--- src/rtl/dac714_serial_tx.sv ---
// DAC714 serial transmitter: captures a DAC word on each strobe and shifts it MSB-first
// over SCLK/SDI, then pulses nLATCH. One pending word is buffered; overwrites are counted.
module dac714_serial_tx #(
    parameter int unsigned DAC_WIDTH     = 16,
    parameter int unsigned SCLK_DIV      = 1,
    parameter int unsigned LATCH_WIDTH   = 2,
    parameter int unsigned OFFSET_BINARY = 0
) (
    input  logic                 clk_slow,
    input  logic                 nReset,
    input  logic                 enable,
    input  logic                 dac_strobe,
    input  logic [DAC_WIDTH-1:0] dac_data,
    output logic                 sclk,
    output logic                 sdi,
    output logic                 nlatch,
    output logic                 busy,
    output logic                 done,
    output logic [7:0]           overrun_cnt,
    output logic [DAC_WIDTH-1:0] last_sent
);

    localparam int unsigned BIT_W = (DAC_WIDTH > 1) ? $clog2(DAC_WIDTH) : 1;
    localparam int unsigned DIV_W = (SCLK_DIV > 1) ? $clog2(SCLK_DIV) : 1;
    localparam int unsigned LAT_W = (LATCH_WIDTH > 1) ? $clog2(LATCH_WIDTH) : 1;

    localparam logic [BIT_W-1:0] BIT_LAST = BIT_W'(DAC_WIDTH - 1);
    localparam logic [DIV_W-1:0] DIV_LAST = DIV_W'(SCLK_DIV - 1);
    localparam logic [LAT_W-1:0] LAT_LAST = LAT_W'(LATCH_WIDTH - 1);

    localparam logic [DAC_WIDTH-1:0] MSB_MASK =
        (OFFSET_BINARY != 0) ? {1'b1, {(DAC_WIDTH-1){1'b0}}} : '0;

    typedef enum logic [1:0] {
        ST_IDLE  = 2'd0,
        ST_SHIFT = 2'd1,
        ST_LATCH = 2'd2,
        ST_DONE  = 2'd3
    } state_t;

    state_t               state;
    logic [2:0]           strobe_sync;
    logic                 strobe_rise;
    logic                 capture;
    logic                 load;
    logic                 pend_valid;
    logic [DAC_WIDTH-1:0] pend_data;
    logic [DAC_WIDTH-1:0] shreg;
    logic [DAC_WIDTH-1:0] frame_word;
    logic [BIT_W-1:0]     bit_cnt;
    logic [DIV_W-1:0]     div_cnt;
    logic [LAT_W-1:0]     lat_cnt;

    // Two synchronizer flops plus one history flop for rising-edge detection
    always_ff @(posedge clk_slow) begin
        if (!nReset) begin
            strobe_sync <= '0;
        end else begin
            strobe_sync <= {strobe_sync[1:0], dac_strobe};
        end
    end

    assign strobe_rise = strobe_sync[1] & ~strobe_sync[2];
    assign capture     = strobe_rise & enable;
    assign load        = (state == ST_IDLE) & pend_valid;

    // Pending slot: a capture coinciding with a load keeps the new word and is not an overrun
    always_ff @(posedge clk_slow) begin
        if (!nReset) begin
            pend_valid  <= 1'b0;
            pend_data   <= '0;
            overrun_cnt <= '0;
        end else if (capture) begin
            pend_data  <= dac_data ^ MSB_MASK;
            pend_valid <= 1'b1;
            if (pend_valid && !load && (overrun_cnt != 8'hFF)) begin
                overrun_cnt <= overrun_cnt + 8'd1;
            end
        end else if (load) begin
            pend_valid <= 1'b0;
        end
    end

    // Frame sequencer; every output is a register updated alongside the state
    always_ff @(posedge clk_slow) begin
        if (!nReset) begin
            state      <= ST_IDLE;
            sclk       <= 1'b0;
            sdi        <= 1'b0;
            nlatch     <= 1'b1;
            busy       <= 1'b0;
            done       <= 1'b0;
            last_sent  <= '0;
            shreg      <= '0;
            frame_word <= '0;
            bit_cnt    <= '0;
            div_cnt    <= '0;
            lat_cnt    <= '0;
        end else begin
            done <= 1'b0;
            case (state)
                ST_IDLE: begin
                    if (pend_valid) begin
                        state      <= ST_SHIFT;
                        shreg      <= pend_data;
                        frame_word <= pend_data;
                        sdi        <= pend_data[DAC_WIDTH-1];
                        sclk       <= 1'b0;
                        div_cnt    <= '0;
                        bit_cnt    <= '0;
                        busy       <= 1'b1;
                    end
                end

                ST_SHIFT: begin
                    if (div_cnt != DIV_LAST) begin
                        div_cnt <= div_cnt + DIV_W'(1);
                    end else begin
                        div_cnt <= '0;
                        if (!sclk) begin
                            sclk <= 1'b1;
                        end else begin
                            sclk <= 1'b0;
                            if (bit_cnt == BIT_LAST) begin
                                state   <= ST_LATCH;
                                sdi     <= 1'b0;
                                nlatch  <= 1'b0;
                                lat_cnt <= '0;
                            end else begin
                                // Next bit goes out on the falling edge, ahead of its rise
                                bit_cnt <= bit_cnt + BIT_W'(1);
                                shreg   <= shreg << 1;
                                sdi     <= shreg[DAC_WIDTH-2];
                            end
                        end
                    end
                end

                ST_LATCH: begin
                    if (lat_cnt == LAT_LAST) begin
                        state     <= ST_DONE;
                        nlatch    <= 1'b1;
                        done      <= 1'b1;
                        busy      <= 1'b0;
                        last_sent <= frame_word;
                    end else begin
                        lat_cnt <= lat_cnt + LAT_W'(1);
                    end
                end

                ST_DONE: begin
                    state <= ST_IDLE;
                end

                default: begin
                    state <= ST_IDLE;
                end
            endcase
        end
    end

endmodule

--- config.mk ---
export PLATFORM = ihp-sg13g2
export DESIGN_NAME = dac714_serial_tx
export DESIGN_NICKNAME = d
export VERILOG_FILES = /design/src/rtl/dac714_serial_tx.sv
export SDC_FILE = /design/constraint.sdc
export NUM_CORES = 1
export LEC_CHECK = 0
export BUFFER_PORTS_ARGS = -buffer_cell sg13g2_buf_2
export CAP_MARGIN = 10
export CORE_MARGIN = 25
export CORE_UTILIZATION = 47
export CTS_CLUSTER_SIZE = 4
export DETAILED_ROUTE_END_ITERATION = 12
export GPL_TIMING_DRIVEN = 0
export PLACE_DENSITY = 0.64
export REMOVE_ABC_BUFFERS = 1
export SLEW_MARGIN = 20
export SYNTH_ARGS = -nofsm -noshare
export SYNTH_HDL_FRONTEND = slang
export SYNTH_SLANG_ARGS = --single-unit
export TNS_END_PERCENT = 5
--- constraint.sdc ---
create_clock -name clk_slow -period 1.3 [get_ports clk_slow]
set_input_delay 0.13 -clock clk_slow [delete_from_list [all_inputs] [get_ports clk_slow]]
set_output_delay 0.13 -clock clk_slow [all_outputs]
set_load 0.005 [all_outputs]
==> metrics.txt, run 1 <==
HP Class=in2reg; max-fanout violation count=1; hold depth=3; Pwr per Cell Area=602.5 mW/mm2; post-synthesis cell count=378; Max-cap violations=0; Worst-Margin Slew=0.3705 ns; diode count=0; Clock Power Share=30.3%; ys flop type=dfrbpq_1; DR vias=2890; Detail Route Antenna Nets=0; r2r setup slk=0.10 ns; Clock Pin Slew Worst Setup and Hold Paths=0.04 ns; unrepaired setup endpoints after global routing=yes; synth warn=1; Final Hold Viols=0; commonest non-fill, non-tap cell in the layout=tiehi; Initial Util=49.23%; final wirelength=12940 um; peak supply drop=8.492 mV; Internal=4.646 mW; fmax=834.4 MHz; DRC viols=0; DIE AREA=0.03097 mm2; P_sw=802.8 uW; Netlist cell types=30; post-DR wirelength/cell=23.40 um; P&R area growth vs syn=21.21%; Critical Path RT=1.51 ns; Num CTS Buffers=17; Tapcell Cnt=0; R2R Path Start=state[1]; number of global-route vias before repair=3070; port buffer count=48; placeable core region=0.01515 mm2; type of origin of the critical path=flip-flop; combinational share of power=2.9%; Std-Cell Rows=32; Flop pwr share=66.9%; Layout fillers=793; Mean Syn Cell Area=19.74 um2; max-slew violations=0; via/cell ratio=5.226; wl on Metal2=6998 um; Syn Std Cell Area=0.007461 mm2; CP Capture Type=flip-flop; Die H=176.0 um; Setup TNS Final=0 ns; R2R depth=7; fraction of layout cells with a size suffix above 1=20.80%; CP endpoint=shreg[14]; crit path kind=reg2reg; total track usage=5.878%; Die Wd=176.0 um; initial drt markers=157; CTS tree=built; CP arrival=1.41 ns; most frequent cells in the layout=tiehi (87), dfrbpq_1 (86), buf_2 (64), mux2_1 (47); Setup-failing EPs final=0; CTS Sinks=87; fin crit period=1.199 ns; router iterations before antenna repair=4; gpl congestion=0.4891; clock skew=0.009211 ns; largest fanout on the critical path=8; Slew headroom=85.22%; failing checks=fanout limit; Ports=49; Clock Path Buffers=2; first-pass GRT wire length=20370 um; Critical R2R Capture=shreg[14]; Yosys reg bits=87; sw frac=14.73%; post-synthesis sequential area ratio=57.13%; Max H-tree Level=4; initial antenna violation count=0; DR WL Metal3=5790 um; Worst Setup SP=state[1]; Final period util=92.19%; fin nets=566; Metal4 WL=152 um; largest net degree at the start of global routing=17; Overflow after GRT=0; CTS root buf=buf_4; Leak=427.3 nW; outcome=finished, violations left; WHS=0.05178 ns; Skew-Pair Late Insertion Delay=0.34 ns; HPWL after detailed placement=9882 um
sequential cells by signal (all words and copies together), names as in the netlist, 2 cells and up:
register     flops
overrun_cnt      8
state            2
shreg           15
bit_cnt          4
pend_data       16
frame_word      16
strobe_sync      3
last_sent       16
synth_stat cells (2+ instances only):
library cell  instances  share of area (%)
and2_1               36                4.4
nor3_1                5               0.61
dfrbpq_1             87                 57
nor2_1               12                1.2
nand3_1               6               0.73
nand2_2              11                1.6
nor3_2                5                1.1
a21oi_1              36                4.4
o21ai_1              13                1.6
a221oi_1              2               0.39
nand3b_1              3               0.51
nand2_1              24                2.3
nand4_1               2               0.29
nand2b_1             33                4.0
inv_1                 9               0.66
buf_1                11                1.1
buf_2                 7               0.85
nor2b_1               4               0.49
and4_1                3               0.58
a21oi_2              11                2.1
mux2_1               47                 11
buf_4                 3               0.58
power by group through the flow:
| stage | Clock (mW) | Sequential (mW) | Combinational (mW) |
|---|---|---|---|
| after floorplan | 0 | 3.68 | 0.0868 |
| final | 1.65 | 3.64 | 0.156 |
| after CTS | 1.69 | 3.64 | 0.152 |
| after detailed placement | 0 | 3.68 | 0.148 |
| after global placement | 0 | 3.68 | 0.136 |
| after global routing | 1.80 | 3.64 | 0.175 |
cell families (layout without fill, tap and decap cells):
logic type             count (synthesis)  in the layout  synth area share, %
AO/OA/AOI/OAI                         63             63                8.633
buffers and inverters                 32            121                4.086
flip-flops                            87             87                57.13
multiplexers                          47             47                11.43
other                                  1             87              0.09728
AND/OR/NAND/NOR                      148            148                18.63
per-layer routing:
metal	vias up	GRT usage (%)	share of wire (%)
Metal5	-	0	0
Metal4	0	0	1.2
Metal3	39	9.504	45
Metal2	1246	14.55	54
Metal1	1605	-	-
what timing repair did:
| item | CTS | global route |
|---|---|---|
| setup buffers | 2 | 0 |
| pin swaps | 1 | 1 |
| setup endpoints to repair | 30 | 46 |
| gates cloned | 0 | 0 |
| hold buffers | 1 | 0 |
| endpoints found under the hold margin | 1 | 0 |
| gates resized for setup | 11 | 11 |
cell type report:
| cell class | count | area, um2 | area share [%] |
|---|---|---|---|
| Multi-Input combinational cell | 258 | 2887 | 31.92 |
| Sequential cell | 87 | 4264 | 47.15 |
| Timing Repair Buffer | 86 | 771.1 | 8.527 |
| Clock inverter | 9 | 48.99 | 0.5417 |
| Inverter | 9 | 48.99 | 0.5417 |
| Clock buffer | 17 | 391.9 | 4.334 |
| Tie cell | 87 | 631.4 | 6.982 |
worst min path at each step:
stage | from | end
after global placement | strobe_sync[0] | strobe_sync[1]
after global routing | dac_data[0] | pend_data[0]
after CTS | dac_data[3] | pend_data[3]
after floorplan | nReset | nlatch
after detailed placement | strobe_sync[0] | strobe_sync[1]
final | dac_data[0] | pend_data[0]
critical path: stages (launching register included):
cell and delay, ns:
dfrbpq_1 0.19, buf_1 0.16, nor2b_1 0.07, buf_1 0.17, buf_2 0.19, mux2_1 0.19
nand2_1 0.05, a21oi_1 0.06
per-stage QoR:
step	area (um2)	instances	setup WS (ns)	total power [mW]	utilization (%)
floorplan	7829	441	-0.5433	3.766	-
global placement	8265	489	-1.084	3.818	54.54
detailed placement	8519	524	-0.4364	3.830	56.21
CTS	9012	553	0.02890	5.484	59.47
global route	9043	553	-0.006506	5.611	59.67
finish	9043	553	0.1015	5.449	59.67
No activity file was read; power rests on OpenSTA's default activity.
==> inputs of run 2 (changes only) <==
--- a/config.mk
+++ b/config.mk
@@ -13,6 +13,7 @@
 export DETAILED_ROUTE_END_ITERATION = 12
 export GPL_TIMING_DRIVEN = 0
 export PLACE_DENSITY = 0.64
+export RECOVER_POWER = 25
 export REMOVE_ABC_BUFFERS = 1
 export SLEW_MARGIN = 20
 export SYNTH_ARGS = -nofsm -noshare
==> metrics.txt, run 2 (same netlist as run 1, synthesis figures left out) <==
Worst-Margin Slew=0.3731 ns (was 0.3705 ns); Std-Cell Rows=32 (unchanged); Die Wd=176.0 um (unchanged); Internal=4.645 mW (was 4.646 mW); Ports=49 (unchanged); cell area after layout=0.008999 mm2 (was 0.009043 mm2); initial antenna violation count=0 (unchanged); Setup-failing EPs final=0 (unchanged); Layout fillers=801 (was 793); Skew-Pair Late Insertion Delay=0.34 ns (about the same); Clock Power Share=30.3% (about the same); Multi-input gate area=0.002887 mm2 (unchanged); fraction of layout cells with a size suffix above 1=16.46% (was 20.80%); Register Area=0.004264 mm2 (unchanged); total track usage=5.878% (unchanged); Final period util=93.59% (was 92.19%); peak supply drop=8.500 mV (was 8.492 mV); HPWL after detailed placement=9882 um (unchanged); crit path kind=in2reg (was reg2reg); fin crit period=1.217 ns (was 1.199 ns); fin nets=566 (unchanged); Die H=176.0 um (unchanged); Clock Pin Slew Worst Setup and Hold Paths=0.04 ns (about the same); CP Capture Type=flip-flop (unchanged); Max H-tree Level=4 (unchanged); Layout Cells excl Fill=553 (unchanged); gpl congestion=0.4891 (unchanged); WHS=0.05182 ns (was 0.05178 ns); failing checks=fanout limit (unchanged); WHS Endpoint=pend_data[0] (unchanged); placed cell areas=0.008519 mm2 (unchanged); clock skew=0.009527 ns (was 0.009211 ns); Max-cap violations=0 (unchanged); diode count=0 (unchanged); P&R area growth vs syn=20.62% (was 21.21%); Tapcell Cnt=0 (unchanged); via/cell ratio=5.260 (was 5.226); Overflow after GRT=0 (unchanged); type of origin of the critical path=input pin (was flip-flop); outcome=finished, violations left (unchanged); top flop regs=frame_word x16, last_sent x16, pend_data x16 (unchanged); R2R depth=7 (unchanged); fmax=821.9 MHz (was 834.4 MHz); CTS Sinks=87 (unchanged); DP Worst Slack=-0.4364 ns (unchanged); max-fanout violation count=1 (unchanged); Critical R2R Capture=shreg[14] (unchanged); number of global-route vias before repair=3070 (unchanged); Flop pwr share=66.9% (about the same); most frequent cells in the layout=tiehi (87), dfrbpq_1 (86), mux2_1 (47), buf_1 (42), buf_2 (40) (was tiehi (87), dfrbpq_1 (86), buf_2 (64), mux2_1 (47)); r2r setup slk=0.10 ns (about the same); combinational share of power=2.8% (was 2.9%); largest net degree at the start of global routing=17 (unchanged); Tot Pwr=5.448 mW (was 5.449 mW); Detail Route Antenna Nets=0 (unchanged); Leak=427.6 nW (was 427.3 nW); DRC viols=0 (unchanged); CP arrival=1.43 ns (was 1.41 ns); commonest non-fill, non-tap cell in the layout=tiehi (unchanged); Pwr per Cell Area=605.4 mW/mm2 (was 602.5 mW/mm2); CTS root buf=buf_4 (unchanged); final wirelength=12970 um (was 12940 um); Slew headroom=85.12% (was 85.22%); Initial Util=49.23% (unchanged); router iterations before antenna repair=4 (unchanged); Clock Path Buffers=2 (unchanged); placeable core region=0.01515 mm2 (unchanged); first-pass GRT wire length=20370 um (unchanged); port buffer count=48 (unchanged); DIE AREA=0.03097 mm2 (unchanged); sw frac=14.73% (about the same); P_sw=802.8 uW (about the same); Critical Path RT=1.51 ns (about the same); largest fanout on the critical path=8 (unchanged); post-DR wirelength/cell=23.45 um (was 23.40 um); Hold Startpoint=dac_data[0] (unchanged); DP Cell Count=524 (unchanged); HP Class=in2reg (unchanged); CTS tree=built (unchanged); unrepaired setup endpoints after global routing=yes (unchanged); Final Hold Viols=0 (unchanged); Num CTS Buffers=17 (unchanged); initial drt markers=131 (was 157); DR vias=2909 (was 2890); hold depth=3 (unchanged); R2R Path Start=state[1] (unchanged); final worst slack=0.08330 ns (was 0.1015 ns); max-slew violations=0 (unchanged)
run 2: changes by cell type in the layout (fill, tap and decap cells not counted):
| cell | delta |
|---|---|
| buf_1 | +24 |
| buf_2 | -24 |
run 2: cell type report:
cell class / count / area share (%)
Clock inverter: 9 / 0.5444
Clock buffer: 17 / 4.355
Tie cell: 87 / 7.016
Sequential cell: 87 / 47.38
Timing Repair Buffer: 86 / 8.085
Multi-Input combinational cell: 258 / 32.08
Inverter: 9 / 0.5444
run 2: through the flow:
| step | util [%] | TNS, ns |
|---|---|---|
| detailed placement | 56.21 | -11.47 |
| finish | 59.39 | 0 |
| global placement | 54.54 | -52.66 |
| CTS | 59.47 | 0 |
| floorplan | - | -10.69 |
| global route | 59.39 | -0.006506 |
run 2: metal layers:
metal   track usage, %  vias up  wire length, um
Metal5               0        -                0
Metal4               0        0              135
Metal3           9.504       41             5822
Metal2           14.55     1265             7010
Metal1               -     1603                -
run 2: worst max-delay path by stage:
stage                   from             end  cells after the start
CTS                   nReset        state[0]                     10
floorplan           state[0]       shreg[10]                      4
global route        state[1]  overrun_cnt[7]                      5
finish                nReset        state[0]                     10
detailed placement    nReset        state[0]                     10
global placement    state[0]        shreg[7]                      4
run 2: repair_timing:
action | in CTS | in global routing
gates resized for setup | 11 | 11
setup buffers | 2 | 0
hold buffers | 1 | 0
hold endpoints to repair | 1 | 0
pin swaps | 1 | 1
setup endpoints to repair | 30 | 46
run 2: worst max-delay path: stages:
cell     delay, ns
buf_1         0.08
buf_1         0.21
buf_2         0.19
buf_2         0.15
inv_1         0.05
buf_1         0.11
buf_1         0.16
buf_2         0.17
a21oi_1       0.08
nor2b_1       0.10
run 2: power by group through the flow:
| stage | clock network, mW | logic (mW) | registers (mW) |
|---|---|---|---|
| 2_1_floorplan | 0 | 0.0868 | 3.68 |
| 3_3_place_gp | 0 | 0.136 | 3.68 |
| 3_5_place_dp | 0 | 0.148 | 3.68 |
| 4_1_cts | 1.69 | 0.152 | 3.64 |
| 5_1_grt | 1.80 | 0.174 | 3.64 |
| 6_report | 1.65 | 0.155 | 3.64 |
